## src/rtl/fwd_hazard_unit.sv

```systemverilog
// EX-stage operand forwarding and load-use hazard detection.
// Tracks the EX/MEM and MEM/WB destination fields and counts stall cycles.
module fwd_hazard_unit #(
  parameter int REG_W = 5,
  parameter int CNT_W = 32
) (
  input  logic             CLK,
  input  logic             RST,
  input  logic             ex_en,
  input  logic             ex_flush,
  input  logic [REG_W-1:0] idex_rs,
  input  logic [REG_W-1:0] idex_rt,
  input  logic             idex_uses_rs,
  input  logic             idex_uses_rt,
  input  logic [REG_W-1:0] idex_wsel,
  input  logic             idex_regwen,
  input  logic             idex_memread,
  output logic [1:0]       forwarda,
  output logic [1:0]       forwardb,
  output logic             load_stall,
  output logic [CNT_W-1:0] stall_count
);

  logic [REG_W-1:0] em_wsel;
  logic             em_wen;
  logic             em_load;
  logic [REG_W-1:0] mw_wsel;
  logic             mw_wen;

  logic em_hit_rs, em_hit_rt, mw_hit_rs, mw_hit_rt;

  function automatic logic reg_hit(input logic             wen,
                                   input logic [REG_W-1:0] wsel,
                                   input logic [REG_W-1:0] r);
    return wen && (wsel == r) && (r != '0);
  endfunction

  // A matching load in EX/MEM has no data yet, so it falls through to MEM/WB.
  function automatic logic [1:0] fwd_sel(input logic uses,
                                         input logic em_h,
                                         input logic em_ld,
                                         input logic mw_h);
    logic [1:0] sel;
    sel = 2'b00;
    if (uses) begin
      if (em_h && !em_ld) sel = 2'b01;
      else if (mw_h)      sel = 2'b10;
    end
    return sel;
  endfunction

  always_comb begin
    em_hit_rs  = reg_hit(em_wen, em_wsel, idex_rs);
    em_hit_rt  = reg_hit(em_wen, em_wsel, idex_rt);
    mw_hit_rs  = reg_hit(mw_wen, mw_wsel, idex_rs);
    mw_hit_rt  = reg_hit(mw_wen, mw_wsel, idex_rt);
    load_stall = em_load && ((idex_uses_rs && em_hit_rs) || (idex_uses_rt && em_hit_rt));
    forwarda   = fwd_sel(idex_uses_rs, em_hit_rs, em_load, mw_hit_rs);
    forwardb   = fwd_sel(idex_uses_rt, em_hit_rt, em_load, mw_hit_rt);
  end

  // Shadow pipeline advance: EX/MEM -> MEM/WB, ID/EX (or bubble) -> EX/MEM
  always_ff @(posedge CLK) begin
    if (RST) begin
      em_wsel     <= '0;
      em_wen      <= 1'b0;
      em_load     <= 1'b0;
      mw_wsel     <= '0;
      mw_wen      <= 1'b0;
      stall_count <= '0;
    end else if (ex_en) begin
      mw_wsel <= em_wsel;
      mw_wen  <= em_wen;
      if (load_stall || ex_flush) begin
        em_wsel <= '0;
        em_wen  <= 1'b0;
        em_load <= 1'b0;
      end else begin
        em_wsel <= idex_wsel;
        em_wen  <= idex_regwen;
        em_load <= idex_memread;
      end
      if (load_stall) stall_count <= stall_count + 1'b1;
    end
  end

endmodule

```

## config.mk

```make
export PLATFORM = asap7
export DESIGN_NAME = fwd_hazard_unit
export DESIGN_NICKNAME = d
export VERILOG_FILES = /design/src/rtl/fwd_hazard_unit.sv
export SDC_FILE = /design/constraint.sdc
export NUM_CORES = 1
export LEC_CHECK = 0
export BUFFER_PORTS_ARGS = -buffer_cell BUFx2_ASAP7_75t_R
export CORE_MARGIN = 1.2
export CORE_UTILIZATION = 40
export CORNER = WC
export CTS_CLUSTER_DIAMETER = 30
export DETAILED_ROUTE_END_ITERATION = 10
export GPL_ROUTABILITY_DRIVEN = 0
export MAX_ROUTING_LAYER = M5
export SLEW_MARGIN = 20
export SYNTH_ARGS = -nofsm -noshare
export SYNTH_HDL_FRONTEND = slang
export SYNTH_SLANG_ARGS = --single-unit
```

## constraint.sdc

```tcl
# times in ps, capacitances in fF
create_clock -name CLK -period 1053 [get_ports CLK]
set_input_delay 0 -clock CLK [delete_from_list [all_inputs] [get_ports CLK]]
set_output_delay 0 -clock CLK [all_outputs]
set_load 0.5 [all_outputs]
```

==> flow_summary_export.csv, run 1 <==
group,metric,value,unit
detailed_routing,wl_per_cell,1.73,um
yosys,synth-seq-cells,45,
sta,final_hold_viol_count,0,
sta,rsz0062_at_grt,"false",
outcome,outcome,"complete, no violations",
sta,fin_crit,651,ps
grt,grt_pass1_wl,1280,um
critical_path,critPathMaxStageDelay,118,ps
final_layout,diodes,0,
grt,grt_max_degree,29,
sta,setup-violations-final,0,
detailed_routing,routed_wl,797,um
detailed_routing,route.m4.wl,52,um
yosys,ys_seq_area_share,33.3,%
clock_tree,clock-sinks,45,
power_and_ir_drop,powerDensity,1620,nW/um^2
clock_tree,cts_buffer_depth,2,
critical_path,critPathSlowestCell,"DFFHQNx1",
sta,relSlewSlack,27.9,%
critical_path,reg2reg_depth,6,
clock_tree,cts_resized,0,
detailed_routing,m2Wirelength,334,um
detailed_routing,detail-route-antenna-nets,0,
final_layout,final-seq-area,13.1,um^2
sta,worstMarginPinSlew,231,ps
yosys,syn_avg_cell_area,0.120,um^2
placed_design,port_buffers,59,
clock_tree,clkTransAtPathRegs,67,ps
die,rows,36,
detailed_routing,via_count,3059,
final_layout,final_util,48.4,%
final_layout,nets,412,
critical_path,crit_arrival,712,ps
placed_design,placed_cells,430,
yosys,yosysUniqueCellTypes,26,
detailed_routing,drtIter0Drc,58,
critical_path,crit_fanout,13,
clock_tree,root_buffer,"BUFx2",
detailed_routing,wl_m3,375,um
detailed_routing,drcViolationCount,0,
placed_design,place_area,43.5,um^2
sta,tns,0,ps
clock_tree,cts_tree,"done",
die,coreArea,95.5,um^2
die,die_w,12.3,um
clock_tree,cts_buffers,5,
final_layout,final_area,46.2,um^2
yosys,netlist_area,39.4,um^2
grt,grt.total_usage,8.28,%
worst_hold_path,worstHoldPathCells,5,
yosys,synth_cells,328,
run,maxCapViolations,0,
final_layout,areaGrowthSynthToFinish,17.5,%
critical_path,cp.required,1114,ps
die,initial_core_util,41.2,%
sta,period_share,61.8,%
sta,slew_violations,0,
final_layout,layout-drive-gt1-share,37.4,%
die,dieArea,152,um^2
detailed_routing,vias_per_cell,6.62,
critical_path,start_kind,"register",
critical_path,critical_path_class,"reg -> reg",
grt,grt_pass1_vias,2869,
clock_tree,hold_buffers,24,
detailed_routing,drt_first_pass_iters,3,
clock_tree,cts_max_level,2,
sta,fin_skew,10.2,ps
final_layout,multi_input_area,21.9,um^2
power_and_ir_drop,leakage,583,nW
power_and_ir_drop,peakVddDrop,504,uV
worst_hold_path,hold_path.class,"in -> reg",
critical_path,crit_chain,"OR5x1 > OR3x1 > OR3x1 > OR5x1 > OR4x1 > NAND2x1",
final_layout,fillCellCount,521,
sta,fmax,1.54,GHz
critical_path,crit_path_end_kind,"register",
clock_tree,cts_setup_buffers,0,
grt,grt-ovfl-total,0,
placed_design,detailedPlacementHpwl,601,um
final_layout,instances_no_fill,462,
yosys,yosysWarningCount,1,
yosys,synth.net_count,351,
die,ioPinCount,60,
sta,fin_hold_ws,5.42,ps
die,dieHeight,12.3,um
clock_tree,clk_latency,85,ps
==> cells by family after synthesis <==
logic type,after synthesis,synth area share [%]
simple gates,126,30.7
buf+inv,75,11.0
compound gates,69,19.7
flops,45,33.3
xor+xnor,13,5.30
==> Yosys cell counts <==
cell | instances | area (um^2)
AND2x2 | 7 | 0.612
AND3x1 | 22 | 1.92
AND4x1 | 8 | 0.816
AND5x1 | 3 | 0.350
AO21x1 | 14 | 1.22
AO31x2 | 1 | 0.233
AO32x1 | 7 | 0.816
AOI211x1 | 2 | 0.350
AOI21x1 | 13 | 1.52
BUFx2 | 29 | 2.11
BUFx6f | 2 | 0.292
DFFHQNx1 | 45 | 13.1
INVx1 | 44 | 1.92
NAND2x1 | 16 | 1.40
NOR2x1 | 17 | 1.49
NOR3x1 | 4 | 0.642
OA211x2 | 10 | 1.17
OA21x2 | 12 | 1.22
OA22x2 | 2 | 0.292
OAI21x1 | 8 | 0.933
OR2x2 | 8 | 0.700
OR3x1 | 12 | 1.05
OR4x1 | 20 | 2.04
OR5x1 | 9 | 1.05
XNOR2x2 | 3 | 0.481
XOR2x2 | 10 | 1.60
==> metal layers <==
metal	GRT usage [%]	part of all wire, %
M7	-	0
M6	-	0
M5	1.85	4.3
M4	1.82	6.5
M3	12.8	47
M2	14.5	42
==> flip-flops by register name, indices dropped and copies added (netlist names) <==
register     count
em_load          1
stall_count     32
mw_wen           1
em_wsel          5
em_wen           1
mw_wsel          5
==> power breakdown <==
group	switching [mW]	total [mW]	leakage, nW	internal (mW)
clock network	0.0132	0.0262	17.6	0.0130
logic	0.00314	0.00773	451	0.00414
registers	0.000811	0.0411	115	0.0402
total	0.0172	0.0750	583	0.0573
==> cell type report <==
cell class,instances,share of cell area (%)
clock buffer,7,1.99
multi-input combinational,208,47.4
clock inverter,1,0.158
tap,72,4.54
inverter,44,4.16
sequential,45,28.4
timing repair buffer,85,13.4
==> cell usage in the layout, fill, tap and decap left out <==
cell type,synthesis,final
AND2x2,7,7
AND3x1,22,22
AND4x1,8,8
AND5x1,3,3
AO21x1,14,14
AO31x2,1,1
AO32x1,7,7
AOI211x1,2,2
AOI21x1,13,13
BUFx2,29,90
BUFx24,0,1
BUFx4f,0,1
DFFHQNx1,45,45
INVx1,44,44
INVx3,0,1
NAND2x1,16,16
NOR2x1,17,17
NOR3x1,4,4
OA211x2,10,10
OA21x2,12,12
OA22x2,2,2
OAI21x1,8,8
OR2x2,8,8
OR3x1,12,12
OR4x1,20,20
OR5x1,9,9
XNOR2x2,3,3
XOR2x2,10,10
==> worst max-delay path, delay by kind of cell, from the launching register on <==
kind | cells | cell delay [ps]
flip-flops | 1 | 118
AND/OR/NAND/NOR | 6 | 504
==> path summary, 6_finish.rpt <==
check / from / endpoint / slack (ps)
max: stall_count[4] / stall_count[26] / 402
min: RST / stall_count[26] / 5
max reg2reg: stall_count[4] / stall_count[26] / 402
min reg2reg: stall_count[31] / stall_count[31] / 102
==> through the flow <==
step                setup WS (ps)  power [mW]
floorplan                     517      0.0478
global placement              428      0.0494
detailed placement            423      0.0495
CTS                           405      0.0757
global route                  381      0.0771
finish                        402      0.0750
Note: power is estimated with default switching activity, not from simulation.
==> inputs of run 2 (changes only) <==
==> constraint.sdc (replaced) <==
# times in ps, capacitances in fF
create_clock -name CLK -period 660 [get_ports CLK]
set_input_delay 0 -clock CLK [delete_from_list [all_inputs] [get_ports CLK]]
set_output_delay 0 -clock CLK [all_outputs]
set_load 0.5 [all_outputs]
==> flow_summary_export.csv, run 2 (synthesis results as in run 1) <==
group,metric,value,unit
sta,rsz0062_at_grt,"false",
final_layout,layout_commonest_cell,"BUFx2",
sta,worstMarginPinSlew,232,ps
detailed_routing,route.m4.wl,58,um
worst_hold_path,worstHoldPathCells,5,
placed_design,pre_cts_slack,102,ps
sta,fmax,1.78,GHz
grt,grt_pass1_wl,1320,um
critical_path,rr_startpoint,"stall_count[12]",
die,dieHeight,12.3,um
worst_hold_path,worstHoldEndpoint,"em_load",
detailed_routing,routed_wl,814,um
die,rows,36,
critical_path,ff2ff_setup_slack,97,ps
critical_path,r2r-end,"stall_count[26]",
detailed_routing,drcViolationCount,0,
clock_tree,cts_max_level,2,
clock_tree,cts_buffers,5,
grt,grt-ovfl-total,0,
sta,fin_crit,563,ps
die,initial_core_util,41.2,%
detailed_routing,drtIter0Drc,102,
final_layout,regMostFlops,"stall_count",
critical_path,crit_arrival,633,ps
detailed_routing,top_layer,"M5",
placed_design,detailedPlacementHpwl,615,um
power_and_ir_drop,leakage,577,nW
detailed_routing,wl_m3,369,um
sta,setup_ws,97.4,ps
detailed_routing,m2Wirelength,352,um
final_layout,layout-drive-gt1-share,37.9,%
die,ioPinCount,60,
final_layout,areaGrowthSynthToFinish,17.0,%
grt,grt_pass1_vias,2849,
final_layout,largest_register_ffs,32,
detailed_routing,detail-route-antenna-nets,0,
grt,grt_max_degree,21,
sta,final_hold_viol_count,0,
detailed_routing,wl_per_cell,1.75,um
die,dieArea,152,um^2
clock_tree,clock-sinks,45,
detailed_routing,vias_per_cell,6.54,
sta,setup-violations-final,0,
placed_design,port_buffers,59,
die,die_w,12.3,um
final_layout,final_cell_mix,"96 x BUFx2, 45 x DFFHQNx1, 44 x INVx1, 22 x AND3x1, 20 x OR4x1",
critical_path,crit_fanout,8,
grt,grt.total_usage,8.58,%
run,maxCapViolations,0,
sta,slew_violations,0,
sta,relSlewSlack,27.6,%
final_layout,reg_top3,"stall_count (32), em_wsel (5), mw_wsel (5)",
clock_tree,clk_latency,84,ps
clock_tree,cts_tree,"done",
detailed_routing,via_count,3040,
worst_hold_path,hold_path.class,"in -> reg",
final_layout,nets,415,
sta,fin_skew,8.60,ps
clock_tree,cts_buffer_depth,2,
power_and_ir_drop,peakVddDrop,889,uV
die,coreArea,95.5,um^2
sta,tns,0,ps
detailed_routing,drt_first_pass_iters,4,
outcome,outcome,"complete, no violations",
final_layout,diodes,0,
clock_tree,root_buffer,"BUFx2",
critical_path,cp.required,730,ps
worst_hold_path,hold_start,"idex_memread",
critical_path,start_kind,"register",
clock_tree,clkTransAtPathRegs,63,ps
critical_path,crit_path_end_kind,"register",
power_and_ir_drop,powerDensity,2330,nW/um^2
critical_path,reg2reg_depth,6,
final_layout,final_util,48.2,%
sta,period_share,85.2,%
critical_path,critical_path_class,"reg -> reg",
[run 2: cell count changes in the layout (fill, tap and decap cells not counted), sizes merged]
cell,previous run,this run
BUF,92,96
INV,45,44
[run 2: layer usage]
layer  GRT usage (%)  up-vias
M5              1.82        0
M6                 -        0
M4              2.32       34
M2              15.5     1605
M3              12.5      137
M1                 -     1264
M7                 -        -
[run 2: worst max-delay path by stage]
stage                         start         endpoint  slack [ps]  cells after the start
floorplan           stall_count[12]  stall_count[22]         124                      8
finish              stall_count[12]  stall_count[26]          97                      6
global placement    stall_count[12]  stall_count[26]         112                      6
global route        stall_count[12]  stall_count[26]          85                      6
detailed placement  stall_count[12]  stall_count[26]         102                      6
CTS                 stall_count[12]  stall_count[26]          98                      6
[run 2: metrics by stage]
stage | total power [mW] | area [um^2] | hold slack [ps] | instances
after global routing | 0.111 | 46.1 | 7.84 | 465
after CTS | 0.108 | 46.1 | 12.3 | 465
final | 0.107 | 46.1 | 13.9 | 465
after floorplan | 0.0760 | 39.4 | 12.7 | 328
after detailed placement | 0.0786 | 43.7 | 37.0 | 432
after global placement | 0.0785 | 43.7 | 36.7 | 432
[run 2: final cells by class]
| type | count | area (um^2) |
|---|---|---|
| fillers | 532 | 49.5 |
| multi-input cells | 208 | 21.9 |
| flip-flops and latches | 45 | 13.1 |
| repair buffers | 88 | 6.42 |
| well taps | 72 | 2.10 |
| inverters | 44 | 1.92 |
| clock buffers | 8 | 0.583 |
[run 2: worst max-delay path: stages (launching register included)]
cell and delay, ps:
DFFHQNx1 131, OR4x1 74, OR5x1 97, OR3x1 71, OR5x1 91, OR4x1 66
NAND2x1 18
[run 2: timing repair]
action / in CTS / in global routing
resized for setup: 0 / 0
setup buffers: 0 / 0
endpoints found under the hold margin: 16 / 0
hold buffers: 25 / 0
[run 2: power breakdown]
group	switching (mW)	leakage [nW]	total, mW	internal, mW
Combinational	0.00504	455	0.0122	0.00665
Sequential	0.00129	115	0.0655	0.0641
Clock	0.0200	7.54	0.0295	0.00951
==> inputs of run 3 (changes only) <==
--- a/config.mk
+++ b/config.mk
@@ -6,6 +6,8 @@
 export NUM_CORES = 1
 export LEC_CHECK = 0
 export BUFFER_PORTS_ARGS = -buffer_cell BUFx2_ASAP7_75t_R
+export CELL_PAD_IN_SITES_DETAIL_PLACEMENT = 0
+export CELL_PAD_IN_SITES_GLOBAL_PLACEMENT = 1
 export CORE_MARGIN = 1.2
 export CORE_UTILIZATION = 40
 export CORNER = WC
@@ -13,6 +15,7 @@
 export DETAILED_ROUTE_END_ITERATION = 10
 export GPL_ROUTABILITY_DRIVEN = 0
 export MAX_ROUTING_LAYER = M5
+export PLACE_DENSITY_LB_ADDON = 0.1
 export SLEW_MARGIN = 20
 export SYNTH_ARGS = -nofsm -noshare
 export SYNTH_HDL_FRONTEND = slang
==> constraint.sdc (replaced) <==
# times in ps, capacitances in fF
create_clock -name CLK -period 660 [get_ports CLK]
set_input_delay 0 -clock CLK [delete_from_list [all_inputs] [get_ports CLK]]
set_output_delay 0 -clock CLK [all_outputs]
set_load 10 [all_outputs]
==> flow_summary_export.csv, run 3 (synthesis results as in run 1) <==
group,metric,value,unit
sta,fin_crit,590,ps
detailed_routing,drt_first_pass_iters,4,
detailed_routing,wl_m3,387,um
critical_path,critPathMaxStageDelay,112,ps
final_layout,nets,414,
critical_path,start_kind,"register",
critical_path,crit_start,"stall_count[13]",
die,ioPinCount,60,
sta,final_hold_viol_count,0,
sta,fmax,1.69,GHz
final_layout,reg_top3,"stall_count (32), em_wsel (5), mw_wsel (5)",
clock_tree,root_buffer,"BUFx2",
power_and_ir_drop,p_sw,0.0271,mW
clock_tree,cts_resized,0,
final_layout,diodes,0,
sta,fin_hold_ws,2.74,ps
final_layout,areaGrowthSynthToFinish,17.4,%
sta,worstMarginPinSlew,227,ps
critical_path,reg2reg_depth,6,
worst_hold_path,hold_path.class,"in -> reg",
detailed_routing,routed_wl,835,um
critical_path,crit_path_end_kind,"register",
critical_path,crit_arrival,652,ps
detailed_routing,drcViolationCount,0,
die,coreArea,95.5,um^2
power_and_ir_drop,power,0.114,mW
die,die_w,12.3,um
power_and_ir_drop,p_int,0.0861,mW
final_layout,final_util,48.4,%
sta,fin_skew,9.39,ps
placed_design,pre_cts_slack,86.1,ps
die,rows,36,
critical_path,cp.required,721,ps
sta,relSlewSlack,29.0,%
outcome,outcome,"complete, no violations",
sta,period_share,89.5,%
clock_tree,cts_buffers,5,
power_and_ir_drop,pwr-share-clk,31.7,%
clock_tree,cts_setup_buffers,0,
clock_tree,cts_buffer_depth,2,
power_and_ir_drop,powerDensity,2460,nW/um^2
grt,grt.total_usage,8.82,%
grt,grt_max_degree,37,
final_layout,instances_no_fill,464,
final_layout,final_area,46.2,um^2
detailed_routing,vias_per_cell,6.71,
placed_design,port_buffers,59,
placed_design,detailedPlacementHpwl,621,um
power_and_ir_drop,power_frac_seq,57.6,%
clock_tree,clkTransAtPathRegs,67,ps
critical_path,ff2ff_setup_slack,70,ps
clock_tree,clk_latency,84,ps
sta,rsz0062_at_grt,"false",
placed_design,placed_cells,432,
detailed_routing,route.m4.wl,49,um
final_layout,final_cell_mix,"92 x BUFx2, 45 x DFFHQNx1, 44 x INVx1, 22 x AND3x1, 20 x OR4x1",
power_and_ir_drop,peakVddDrop,818,uV
detailed_routing,m2Wirelength,358,um
final_layout,fillCellCount,577,
power_and_ir_drop,comb_power_share,10.7,%
sta,setup-violations-final,0,
power_and_ir_drop,leakage,582,nW
grt,grt_pass1_wl,1350,um
critical_path,critPathSlowestCell,"DFFHQNx1",
critical_path,crit_fanout,13,
critical_path,crit_chain,"OR4x1 > OR5x1 > OR3x1 > OR5x1 > OR4x1 > NAND2x1",
final_layout,largest_register_ffs,32,
grt,grt-ovfl-total,0,
sta,setup_ws,69.6,ps
placed_design,place_area,43.7,um^2
clock_tree,cts_tree,"done",
critical_path,rr_startpoint,"stall_count[13]",
detailed_routing,via_count,3113,
die,dieHeight,12.3,um
critical_path,critical_path_class,"reg -> reg",
critical_path,r2r-end,"stall_count[26]",
die,initial_core_util,41.2,%
final_layout,layout-drive-gt1-share,37.8,%
final_layout,regMostFlops,"stall_count",
detailed_routing,drtIter0Drc,99,
detailed_routing,wl_per_cell,1.80,um
grt,grt_pass1_vias,2990,
detailed_routing,detail-route-antenna-nets,0,
final_layout,layout_commonest_cell,"BUFx2",
die,dieArea,152,um^2
clock_tree,cts_max_level,2,
run,maxCapViolations,0,
sta,slew_violations,0,
critical_path,crit_end,"stall_count[26]",
clock_tree,clock-sinks,45,
power_and_ir_drop,swShare,23.9,%
sta,tns,0,ps
==> run 3: cell types whose count changed in the layout (fill, tap and decap cells not counted) <==
cell	previous run	this run
BUFx4f	0	2
BUFx2	96	92
BUFx10	0	1
==> run 3: cell type report <==
| class | count | area (um^2) | area share [%] |
|---|---|---|---|
| Clock buffer | 8 | 0.802 | 1.74 |
| Inverter | 44 | 1.92 | 4.17 |
| Multi-Input combinational cell | 208 | 21.9 | 47.4 |
| Sequential cell | 45 | 13.1 | 28.4 |
| Tap cell | 72 | 2.10 | 4.54 |
| Timing Repair Buffer | 87 | 6.34 | 13.7 |
==> run 3: what timing repair did <==
item | 4_1_cts | 5_1_grt
hold endpoints to repair | 16 | 0
setup endpoints to repair | 0 | 0
hold buffers | 24 | 0
==> run 3: power by group through the flow <==
| stage | Clock [mW] | Combinational, mW | Sequential, mW |
|---|---|---|---|
| floorplan | 0 | 0.00826 | 0.0678 |
| global placement | 0 | 0.0106 | 0.0682 |
| detailed placement | 0 | 0.0106 | 0.0682 |
| CTS | 0.0367 | 0.0123 | 0.0655 |
| global route | 0.0387 | 0.0128 | 0.0657 |
| finish | 0.0360 | 0.0122 | 0.0655 |
==> run 3: layer usage <==
| metal | up-vias | share of wire [%] | track usage [%] |
|---|---|---|---|
| M5 | 0 | 4.7 | 1.93 |
| M1 | 1262 | - | - |
| M4 | 40 | 5.9 | 1.84 |
| M3 | 128 | 46 | 13.5 |
| M7 | - | 0 | - |
| M6 | 0 | 0 | - |
| M2 | 1683 | 43 | 15.7 |
==> run 3: how the worst min path moves through the flow <==
| stage | end | cells past startpoint | from |
|---|---|---|---|
| floorplan | stall_count[26] | 2 | RST |
| global placement | em_wsel[1] | 2 | idex_wsel[1] |
| detailed placement | em_wsel[1] | 2 | idex_wsel[1] |
| CTS | stall_count[26] | 5 | RST |
| global route | stall_count[26] | 5 | RST |
| finish | stall_count[26] | 5 | RST |
==> run 3: critical path, delay by kind of cell, from the launching register on <==
kind,cells,cell delay [ps]
AND/OR/NAND/NOR,6,451
flip-flops,1,112
